===== config.mk =====
export PLATFORM = asap7
export DESIGN_NAME = rtttl_tone_gen
export DESIGN_NICKNAME = d
export VERILOG_FILES = /design/src/rtl/rtttl_tone_gen.sv
export SDC_FILE = /design/constraint.sdc
export NUM_CORES = 1
export LEC_CHECK = 0
export ABC_AREA = 0
export BUFFER_PORTS_ARGS = -buffer_cell BUFx4_ASAP7_75t_R
export CAP_MARGIN = 10
export CORE_MARGIN = 1.5
export CORE_UTILIZATION = 63
export CORNER = BC
export DETAILED_ROUTE_END_ITERATION = 7
export GPL_TIMING_DRIVEN = 0
export PLACE_DENSITY_LB_ADDON = 0.1
export SETUP_SLACK_MARGIN = 5.0
export SKIP_CTS_REPAIR_TIMING = 1
export SLEW_MARGIN = 40
export SYNTH_ARGS = -nofsm -noshare
export SYNTH_HDL_FRONTEND = slang
export SYNTH_SLANG_ARGS = --single-unit

===== constraint.sdc =====
# times in ps, capacitances in fF
create_clock -name clk -period 470 [get_ports clk]
set_clock_uncertainty 15 [all_clocks]
set_input_delay 141 -clock clk [delete_from_list [all_inputs] [get_ports clk]]
set_output_delay 141 -clock clk [all_outputs]
set_load 1 [all_outputs]

===== src/rtl/rtttl_tone_gen.sv =====
// rtttl_tone_gen: square-wave tone generator fed by rtttl_sequencer.
//
// Turns a registered {octave, note} code into a 50 % duty square wave at the
// equal-tempered pitch. Pauses and invalid codes hold the pin low.
//
// Ports:
//   clk        system clock, all state on its rising edge
//   rstn       asynchronous active-low reset
//   octave     octave code, 0..7 valid, 8..15 pause
//   note       note code, 1..12 = C..B, 0 and 13..15 pause
//   audio_out  square-wave output
//   active     high while a tone is playing
//
// Configuration macro: RTTTL_TONE_SYNC_CHANGE_EN
//   defined   - code changes are applied only at half-period boundaries (no runts)
//   undefined - in PLAY a change of the registered code takes effect at once
module rtttl_tone_gen #(
    parameter int unsigned CLK_HZ = 1_000_000,
    parameter int unsigned CNT_W  = 16
) (
    input  logic       clk,
    input  logic       rstn,
    input  logic [3:0] octave,
    input  logic [3:0] note,
    output logic       audio_out,
    output logic       active
);

    // Octave-7 half-period in clocks, rounded to nearest, from a frequency in mHz.
    function automatic longint unsigned h7_of(input longint unsigned f_mhz);
        return (64'(CLK_HZ) * 64'd1000 + f_mhz) / (64'd2 * f_mhz);
    endfunction

    localparam longint unsigned H7C64 = h7_of(64'd2093005);

    localparam logic [CNT_W-1:0] H7_C  = CNT_W'(H7C64);
    localparam logic [CNT_W-1:0] H7_CS = CNT_W'(h7_of(64'd2217461));
    localparam logic [CNT_W-1:0] H7_D  = CNT_W'(h7_of(64'd2349318));
    localparam logic [CNT_W-1:0] H7_DS = CNT_W'(h7_of(64'd2489016));
    localparam logic [CNT_W-1:0] H7_E  = CNT_W'(h7_of(64'd2637020));
    localparam logic [CNT_W-1:0] H7_F  = CNT_W'(h7_of(64'd2793826));
    localparam logic [CNT_W-1:0] H7_FS = CNT_W'(h7_of(64'd2959955));
    localparam logic [CNT_W-1:0] H7_G  = CNT_W'(h7_of(64'd3135963));
    localparam logic [CNT_W-1:0] H7_GS = CNT_W'(h7_of(64'd3322438));
    localparam logic [CNT_W-1:0] H7_A  = CNT_W'(h7_of(64'd3520000));
    localparam logic [CNT_W-1:0] H7_AS = CNT_W'(h7_of(64'd3729310));
    localparam logic [CNT_W-1:0] H7_B  = CNT_W'(h7_of(64'd3951066));

    // Octave-0 C is the longest half-period; everything else fits if it does.
    if ((H7C64 << 7) >= (64'd1 << CNT_W)) begin : g_cnt_w_too_small
        $error("CNT_W too narrow for the octave-0 C half-period");
    end

    typedef enum logic {StIdle, StPlay} state_e;

    state_e           state_q, state_d;
    logic [CNT_W-1:0] cnt_q, cnt_d;
    logic             audio_q, audio_d;
    logic [3:0]       oct_q, note_q;

    logic [CNT_W-1:0] h7;
    logic [CNT_W-1:0] half_per;
    logic             code_valid;

    always_ff @(posedge clk or negedge rstn) begin
        if (!rstn) begin
            oct_q  <= 4'd0;
            note_q <= 4'd0;
        end else begin
            oct_q  <= octave;
            note_q <= note;
        end
    end

`ifndef RTTTL_TONE_SYNC_CHANGE_EN
    logic [7:0] code_prev_q;
    logic       code_changed;

    always_ff @(posedge clk or negedge rstn) begin
        if (!rstn) begin
            code_prev_q <= 8'd0;
        end else begin
            code_prev_q <= {oct_q, note_q};
        end
    end

    assign code_changed = ({oct_q, note_q} != code_prev_q);
`endif

    always_comb begin
        h7 = '0;
        case (note_q)
            4'd1:    h7 = H7_C;
            4'd2:    h7 = H7_CS;
            4'd3:    h7 = H7_D;
            4'd4:    h7 = H7_DS;
            4'd5:    h7 = H7_E;
            4'd6:    h7 = H7_F;
            4'd7:    h7 = H7_FS;
            4'd8:    h7 = H7_G;
            4'd9:    h7 = H7_GS;
            4'd10:   h7 = H7_A;
            4'd11:   h7 = H7_AS;
            4'd12:   h7 = H7_B;
            default: h7 = '0;
        endcase
    end

    assign code_valid = !oct_q[3] && (note_q != 4'd0) && (note_q <= 4'd12);
    // Lower octaves double the half-period per step below octave 7.
    assign half_per   = h7 << (3'd7 - oct_q[2:0]);

    always_comb begin
        state_d = state_q;
        cnt_d   = cnt_q;
        audio_d = audio_q;
        case (state_q)
            StIdle: begin
                cnt_d   = '0;
                audio_d = 1'b0;
                if (code_valid) begin
                    state_d = StPlay;
                    cnt_d   = half_per - CNT_W'(1);
                    audio_d = 1'b1;
                end
            end
            StPlay: begin
`ifndef RTTTL_TONE_SYNC_CHANGE_EN
                // Immediate-change build: a new code restarts the phase high.
                if (code_changed) begin
                    if (code_valid) begin
                        cnt_d   = half_per - CNT_W'(1);
                        audio_d = 1'b1;
                    end else begin
                        state_d = StIdle;
                        cnt_d   = '0;
                        audio_d = 1'b0;
                    end
                end else
`endif
                if (cnt_q != '0) begin
                    cnt_d = cnt_q - CNT_W'(1);
                end else if (code_valid) begin
                    cnt_d   = half_per - CNT_W'(1);
                    audio_d = ~audio_q;
                end else begin
                    state_d = StIdle;
                    cnt_d   = '0;
                    audio_d = 1'b0;
                end
            end
            default: begin
                state_d = StIdle;
                cnt_d   = '0;
                audio_d = 1'b0;
            end
        endcase
    end

    always_ff @(posedge clk or negedge rstn) begin
        if (!rstn) begin
            state_q <= StIdle;
            cnt_q   <= '0;
            audio_q <= 1'b0;
        end else begin
            state_q <= state_d;
            cnt_q   <= cnt_d;
            audio_q <= audio_d;
        end
    end

    assign audio_out = audio_q;
    assign active    = (state_q == StPlay);

endmodule


==> metrics, run 1 <==
most common library cell in the layout ignoring fill and taps=AO21x1; Synth Area per Inst=0.136 µm²; height of the die=10.9 µm; DRT Wirelength=755 µm; maximum VDD drop=1.95 mV; Hold Fails Final Rpt=0; number of nets still failing antenna checks after routing=0; CTS H-tree depth=2; cell-internal power=approximately 0.00016 W; routed wirelength normalized by instance count=1.88 µm; Fmax=3.44 GHz; effective utilization at floorplan=66.8%; area of the core region=59.6 µm²; iteration count of the initial detailed-routing pass=4; post-route design area=44.6 µm²; most area-consuming cells after synthesis=DFFASRHQNx1, AO21x1, AND3x1, XNOR2x2, OA21x2; final setup violation count=0; net total in the final layout=354; via count of the first global-routing pass=2704; fraction of power spent switching nets=37.4%; clock power share=23.4%; cell area after placement=44.0 µm²; PortBufs=11; kind of cell with the highest combined delay on the critical path=compound AO/OA/AOI/OAI gates; cell leakage power=24.5 nW; half-perimeter wire length after placement=578 µm; clock slew at reported path FFs=28 ps; worst slew pin tran=90.1 ps; Worst Setup Start Kind=flip-flop; number of standard-cell rows in the floorplan=28; outcome=complete, no violations; clock root buffer master=BUFx2; pin count of the biggest net entering global routing=35; remaining global-route overflow=0; portion of total power attributed to sequential cells=36.5%; Critical path buffers and inverters=2; total standard cell area after synthesis=39.8 µm²; summed negative setup slack over all endpoints=0 ps; crit path max fanout=10; detail-routed via count per cell=7.35; floorplan die width=10.9 µm; critical path depth=9; slowest stage cell on the critical path=DFFASRHQNx1; number of sinks handled by clock tree synthesis=34; CTS tree=done; final number of max-transition violations=0; total power divided by cell area=5810 nW/µm²; fraction of final layout cells sized beyond drive strength 1=between 40 and 50%; worst-skew pair later-pin latency=40 ps; overall die area=approximately 120 µm²; R2R cell count=9; switching component of the power=0.0000971 W; Synth area leader=DFFASRHQNx1; relative slew slack=a little under three quarters; Warnings, synthesis=1; Crit path arrival time=about 300 ps; Longest Clk Path Bufs=2; RSZ-0062 raised after global routing=false; Primary FF master, synth=DFFASRHQNx1; Final Wtd Congestion=0.539; CP Data Required Time=481 ps; number of diodes added for antenna fixing=0; Distinct cells, synth=40; count of unresolved DRC violations after routing=0; maximum cell stage delay along the critical path=60 ps; highest-count cells in the layout ignoring fill and taps=AO21x1, DFFASRHQNx1, TIEHIx1; period utilization=about 62%; Min Clock Period, post-route=291 ps; share of total power in combinational logic=40.0%; number of maximum-capacitance violations=0; Boundary Pins=12; global-route wire length before repair=1240 µm; worst hold path class=flip-flop to flip-flop; Cell Chain, Critical Path=INVx1, BUFx2, AND3x1, AO21x1, AO221x1, AO211x2, OA21x2, XNOR2x1, AO31x2; critical path capture point type=flip-flop; Layout fillers=317; class of the most critical setup path=flip-flop to flip-flop; flip-flop and latch count after synthesis=34; vias after detailed routing=2949; async set-or-reset flop fraction in the synthesized netlist=100%; sequential element share of the synthesized area=32.4%; fraction of post-synthesis cell area in the top cell type by area=about a third; Total GRT Usage=under 10%; Num CTS Buffers=5; gate count of the mapped netlist=293; worst hold stages=1; DRT iter0 DRCs=73; Area growth syn-to-layout=12.1%
[final timing paths]
kind	startpoint	endpoint	slack, ps
hold reg to reg	oct_q[3]	code_prev_q[7]	27
max in group asynchronous	rstn	cnt_q[14]	322
hold / removal	oct_q[3]	code_prev_q[7]	27
min in group asynchronous	rstn	oct_q[0]	85
setup / recovery	note_q[1]	cnt_q[6]	179
setup reg to reg	note_q[1]	cnt_q[6]	179
[state kept, by name, summed over array words and instances (netlist names)]
signal       flops
oct_q            4
active           1
note_q           4
audio_out        1
cnt_q           16
code_prev_q      8
[cell type report]
class                           instances  area [µm²]  share of cell area [%]
Buffer                                 26        2.17                    4.87
Clock buffer                            5       0.365                   0.817
Tap cell                               56        1.63                    3.66
Multi-Input combinational cell        221        24.2                    54.2
Timing Repair Buffer                   11        1.12                    2.52
Clock inverter                          3       0.248                   0.556
Inverter                               11       0.525                    1.18
Sequential cell                        34        12.9                    28.9
Tie cell                               34        1.49                    3.33
[synth_stat cells, types with 3 or more instances]
| cell | n |
|---|---|
| AO22x1 | 3 |
| AND2x2 | 18 |
| AO221x1 | 5 |
| NOR2x1 | 12 |
| OAI21x1 | 5 |
| BUFx6f | 3 |
| NAND2x1 | 5 |
| XNOR2x2 | 13 |
| AOI211x1 | 3 |
| INVx1 | 8 |
| BUFx2 | 19 |
| OR4x1 | 5 |
| INVx2 | 3 |
| AO32x1 | 8 |
| AOI21x1 | 5 |
| AND4x1 | 7 |
| DFFASRHQNx1 | 34 |
| OA21x2 | 18 |
| BUFx3 | 4 |
| OA211x2 | 13 |
| AO21x1 | 36 |
| OR2x2 | 10 |
| AND3x1 | 24 |
| OR3x1 | 8 |
| XOR2x2 | 9 |
[power by group through the flow]
stage / sequential [W] / clock (W) / combinational (W)
2_1_floorplan: 0.0000964 / 0 / 0.0000902
3_3_place_gp: 0.0000969 / 0 / 0.000102
3_5_place_dp: 0.0000972 / 0 / 0.000103
4_1_cts: 0.0000947 / 0.0000610 / 0.000103
5_1_grt: 0.0000952 / 0.0000644 / 0.000108
6_report: 0.0000947 / 0.0000608 / 0.000104
[layer usage]
layer	track usage, %	vias up	wire [µm]
M1	-	1126	-
M2	16.2	1618	257
M3	17.4	189	414
M4	1.69	16	73
M5	1.33	0	10
M6	0	0	0
M7	0	-	0
[through the flow]
stage | utilization (%) | setup WS (ps) | hold WS (ps) | power [W] | instances
floorplan | - | 200 | 22.5 | 0.000187 | 326
global placement | 73.8 | 187 | 28.1 | 0.000199 | 393
detailed placement | 73.8 | 188 | 28.1 | 0.000200 | 393
CTS | 74.8 | 182 | 28.1 | 0.000259 | 401
global route | 74.8 | 174 | 29.6 | 0.000267 | 401
finish | 74.8 | 179 | 27.4 | 0.000259 | 401
[cell families after synthesis]
family,count (synthesis),share of synthesized area (%)
flip-flops,34,32.4
AO/OA/AOI/OAI,101,28.2
buffers and inverters,37,6.78
XOR/XNOR,23,9.31
adder cells (fa/ha/maj),1,0.330
other,1,0.110
AND/OR/NAND/NOR,96,22.9
No activity file was read; power rests on OpenSTA's default activity.
==> inputs of run 2 (changes only) <==
CORE_UTILIZATION = 62   (was 63)
clock period = 270 ps   (was 470 ps; I/O delays follow)
==> metrics, run 2 (same netlist as run 1, synthesis figures left out) <==
fraction of final layout cells sized beyond drive strength 1=45.5% (was 40.3%); iteration count of the initial detailed-routing pass=4 (unchanged); final number of max-transition violations=0 (unchanged); Num CTS Buffers=5 (unchanged); outcome=complete, no violations (unchanged); Fmax=3.77 GHz (was 3.44 GHz); effective utilization at floorplan=63.6% (was 66.8%); Hold Fails Final Rpt=0 (unchanged); Min Clock Period, post-route=265 ps (was 291 ps); most common library cell in the layout ignoring fill and taps=AO21x1 (unchanged); via count of the first global-routing pass=2589 (was 2704); DRT iter0 DRCs=64 (was 73); Longest Clk Path Bufs=2 (unchanged); worst slack at placement=-10.6 ps (was 188 ps); post-route worst setup slack=4.94 ps (was 179 ps); length of routed M4 wiring=79 µm (was 73 µm); count of unresolved DRC violations after routing=0 (unchanged); Worst Setup Start Kind=flip-flop (unchanged); height of the die=11.0 µm (was 10.9 µm); pin count of the biggest net entering global routing=35 (unchanged); overall die area=121 µm² (was 120 µm²); global-route wire length before repair=1250 µm (was 1240 µm); final setup violation count=0 (unchanged); cell leakage power=27.2 nW (was 24.5 nW); number of nets still failing antenna checks after routing=0 (unchanged); highest-count cells in the layout ignoring fill and taps=AO21x1, DFFASRHQNx1, TIEHIx1 (unchanged); Total GRT Usage=7.69% (was 7.66%); CTS H-tree depth=2 (unchanged); detailed-routing wirelength on M2=267 µm (was 257 µm); relative slew slack=75.5% (was 71.9%); CP Data Required Time=282 ps (was 481 ps); number of maximum-capacitance violations=0 (unchanged); Final Wtd Congestion=0.546 (was 0.539); largest registers in the final layout=cnt_q x16, code_prev_q x8 (unchanged); worst slew pin tran=78.4 ps (was 90.1 ps); area of the core region=62.6 µm² (was 59.6 µm²); worst hold path class=flip-flop to flip-flop (unchanged); DRT Wirelength=789 µm (was 755 µm); number of diodes added for antenna fixing=0 (unchanged); vias after detailed routing=3053 (was 2949); period utilization=98.2% (was 61.9%); M3 wire length=431 µm (was 414 µm); Area growth syn-to-layout=19.0% (was 12.1%); critical path capture point type=flip-flop (unchanged); Largest Register=cnt_q (unchanged); remaining global-route overflow=0 (unchanged); PortBufs=11 (unchanged); Boundary Pins=12 (unchanged); clock slew at reported path FFs=26 ps (was 28 ps); worst-skew pair later-pin latency=39 ps (was 40 ps); CTS tree=done (unchanged); detail-routed via count per cell=7.22 (was 7.35); crit path max fanout=8 (was 10); routed wirelength normalized by instance count=1.87 µm (was 1.88 µm); flip-flop count of the largest register, all copies and words added=16 (unchanged); number of standard-cell rows in the floorplan=29 (was 28); half-perimeter wire length after placement=568 µm (was 578 µm); net total in the final layout=374 (was 354); Crit path arrival time=277 ps (was 302 ps); Layout fillers=312 (was 317); number of sinks handled by clock tree synthesis=34 (unchanged); floorplan die width=11.0 µm (was 10.9 µm); final hold slack=21.9 ps (was 27.4 ps); clock root buffer master=BUFx2 (unchanged); RSZ-0062 raised after global routing=true (was false); maximum VDD drop=2.99 mV (was 1.95 mV); total power divided by cell area=10100 nW/µm² (was 5810 nW/µm²); class of the most critical setup path=flip-flop to flip-flop (unchanged)
run 2: cell count changes in the layout (fill, tap and decap cells not counted), sizes merged:
| cell | previous run | this run |
|---|---|---|
| INV | 14 | 13 |
| BUF | 42 | 63 |
run 2: final timing paths:
kind	to	startpoint	slack (ps)	cells past startpoint
min	code_prev_q[7]	oct_q[3]	22	1
min reg2reg	code_prev_q[7]	oct_q[3]	22	1
max	cnt_q[5]	cnt_q[1]	5	8
min in group asynchronous	cnt_q[8]	rstn	32	1
max reg2reg	cnt_q[5]	cnt_q[1]	5	8
max in group asynchronous	code_prev_q[2]	rstn	184	1
run 2: metrics by stage:
| stage | area [µm²] | utilization [%] | total power (W) | TNS [ps] | instances |
|---|---|---|---|---|---|
| after CTS | 44.8 | 71.6 | 0.000460 | -149 | 403 |
| after floorplan | 41.3 | - | 0.000325 | 0 | 326 |
| after detailed placement | 44.1 | 70.5 | 0.000349 | -93.6 | 395 |
| after global routing | 47.4 | 75.7 | 0.000494 | 0 | 423 |
| final | 47.4 | 75.7 | 0.000478 | 0 | 423 |
| after global placement | 44.1 | 70.5 | 0.000348 | -100 | 395 |
run 2: area by class of cell:
class / count / area [µm²] / share of cell area, %
multi-input cells: 221 / 24.3 / 51.4
flip-flops and latches: 34 / 12.9 / 27.2
repair buffers: 31 / 2.93 / 6.19
plain buffers: 26 / 2.78 / 5.88
well taps: 58 / 1.69 / 3.57
tie cells: 34 / 1.49 / 3.14
inverters: 11 / 0.569 / 1.20
clock buffers: 6 / 0.539 / 1.14
clock inverters: 2 / 0.146 / 0.308
run 2: routing by layer:
layer / track usage [%] / share of wire (%) / up-vias
M1: - / - / 1166
M3: 17.2 / 55 / 200
M4: 1.74 / 10 / 18
M5: 1.22 / 1.3 / 0
M7: 0 / 0 / -
M6: 0 / 0 / 0
M2: 16.7 / 34 / 1669
run 2: critical path, cell delays in order (launching register included):
cell and delay, ps:
DFFASRHQNx1 53, AND4x2 33, AND3x4 25, AND5x2 29, AND3x4 25, AO21x2 20
AND2x4 18, OA211x2 20, OR2x2 13
run 2: power by group:
part	switching (W)	internal, W
Clock	0.0000686	0.0000457
Combinational	0.0000888	0.000111
Sequential	0.0000114	0.000153
==> inputs of run 3 (changes only) <==
GPL_TIMING_DRIVEN = not set   (was 0)
==> metrics, run 3 (same netlist as run 1, synthesis figures left out) <==
CTS H-tree depth=2 (unchanged); RSZ-0062 raised after global routing=true (unchanged); DRT iter0 DRCs=68 (was 64); global-route wire length before repair=1190 µm (was 1250 µm); number of diodes added for antenna fixing=0 (unchanged); CTS tree=done (unchanged); height of the die=11.0 µm (unchanged); highest-count cells in the layout ignoring fill and taps=AO21x1, DFFASRHQNx1, TIEHIx1 (unchanged); Worst Setup Start Kind=flip-flop (unchanged); net total in the final layout=370 (was 374); detail-routed via count per cell=7.22 (about the same); Layout fillers=314 (was 312); half-perimeter wire length after placement=542 µm (was 568 µm); class of the most critical setup path=flip-flop to flip-flop (unchanged); number of sinks handled by clock tree synthesis=34 (unchanged); final setup violation count=0 (unchanged); pin count of the biggest net entering global routing=35 (unchanged); number of maximum-capacitance violations=0 (unchanged); final number of max-transition violations=0 (unchanged); area of the core region=62.6 µm² (unchanged); maximum VDD drop=2.90 mV (was 2.99 mV); post-route worst setup slack=1.84 ps (was 4.94 ps); clock slew at reported path FFs=27 ps (was 26 ps); flip-flop count of the largest register, all copies and words added=16 (unchanged); CP Data Required Time=281 ps (was 282 ps); cell leakage power=27.0 nW (was 27.2 nW); Boundary Pins=12 (unchanged); Min Clock Period, post-route=268 ps (was 265 ps); Hold Fails Final Rpt=0 (unchanged); Fmax=3.73 GHz (was 3.77 GHz); count of unresolved DRC violations after routing=0 (unchanged); Area growth syn-to-layout=18.3% (was 19.0%); number of standard-cell rows in the floorplan=29 (unchanged); worst hold path class=flip-flop to flip-flop (unchanged); iteration count of the initial detailed-routing pass=4 (unchanged); most common library cell in the layout ignoring fill and taps=AO21x1 (unchanged); Reg2Reg Setup Slack=2 ps (was 5 ps); Final Wtd Congestion=0.548 (was 0.546); vias after detailed routing=3027 (was 3053); effective utilization at floorplan=63.6% (unchanged); critical path capture point type=flip-flop (unchanged); Longest Clk Path Bufs=2 (unchanged); remaining global-route overflow=0 (unchanged); fraction of final layout cells sized beyond drive strength 1=44.0% (was 45.5%); largest registers in the final layout=cnt_q x16, code_prev_q x8 (unchanged); relative slew slack=75.8% (was 75.5%); PortBufs=11 (unchanged); number of nets still failing antenna checks after routing=0 (unchanged); worst-skew pair later-pin latency=39 ps (about the same); Crit path arrival time=279 ps (was 277 ps); Total GRT Usage=7.33% (was 7.69%); routed wirelength normalized by instance count=1.86 µm (was 1.87 µm); DRT Wirelength=778 µm (was 789 µm); total power divided by cell area=10600 nW/µm² (was 10100 nW/µm²); crit path max fanout=12 (was 8); worst slew pin tran=77.3 ps (was 78.4 ps); period utilization=99.3% (was 98.2%); via count of the first global-routing pass=2585 (was 2589); worst slack at placement=2.13 ps (was -10.6 ps); Num CTS Buffers=5 (unchanged); overall die area=121 µm² (unchanged); Largest Register=cnt_q (unchanged); final hold slack=26.8 ps (was 21.9 ps); clock root buffer master=BUFx2 (unchanged); floorplan die width=11.0 µm (unchanged); outcome=complete, no violations (unchanged)
run 3: changes by cell type in the layout (fill, tap and decap cells not counted), moves of 2 or more:
| cell | change |
|---|---|
| BUFx2 | -8 |
| BUFx3 | +8 |
| BUFx4f | -3 |
| INVx2 | -2 |
| INVx4 | +2 |
run 3: area by class of cell:
cell class	count	area, µm²	area share, %
Clock inverter	1	0.0875	0.186
Clock buffer	7	0.773	1.64
Tap cell	58	1.69	3.59
Inverter	11	0.612	1.30
Multi-Input combinational cell	221	24.3	51.6
Sequential cell	34	12.9	27.4
Tie cell	34	1.49	3.16
Timing Repair Buffer	53	5.26	11.2
run 3: where the power goes:
part           total [W]  switching (W)  internal (W)
clock network   0.000139      0.0000702     0.0000690
logic           0.000195      0.0000875      0.000108
registers       0.000165      0.0000119      0.000153
run 3: worst max-delay path: stages (launching register included):
cell and delay, ps:
DFFASRHQNx1 52, BUFx3 18, INVx3 11, AND2x2 21, AO32x1 23, AO221x1 29
OR4x1 33, OA21x2 24, XNOR2x1 11, AO31x2 16
run 3: routing by layer:
| layer | part of all wire (%) | wire, µm | vias to the layer above | track usage (%) |
|---|---|---|---|---|
| M7 | 0 | 0 | - | 0 |
| M6 | 0 | 0 | 0 | 0 |
| M5 | 1.8 | 14 | 0 | 1.46 |
| M4 | 9.5 | 74 | 26 | 1.71 |
| M3 | 55 | 430 | 213 | 16.4 |
| M2 | 33 | 259 | 1630 | 15.6 |
| M1 | - | - | 1158 | - |
run 3: path summary, 6_finish.rpt:
check | from | to | cells after the start
setup / recovery | note_q[1] | cnt_q[6] | 9
hold / removal | oct_q[3] | code_prev_q[7] | 1
setup reg to reg | note_q[1] | cnt_q[6] | 9
hold reg to reg | oct_q[3] | code_prev_q[7] | 1
max in group asynchronous | rstn | oct_q[0] | 1
min in group asynchronous | rstn | cnt_q[7] | 1
run 3: per-stage QoR:
stage | util (%) | TNS, ps | total power, W | area, µm² | instances
global placement | 71.1 | 0 | 0.000352 | 44.5 | 394
CTS | 72.5 | -6.35 | 0.000489 | 45.4 | 402
detailed placement | 71.1 | 0 | 0.000353 | 44.5 | 394
floorplan | - | 0 | 0.000325 | 41.3 | 326
finish | 75.2 | 0 | 0.000499 | 47.1 | 419
global route | 75.2 | -0.691 | 0.000512 | 47.1 | 419
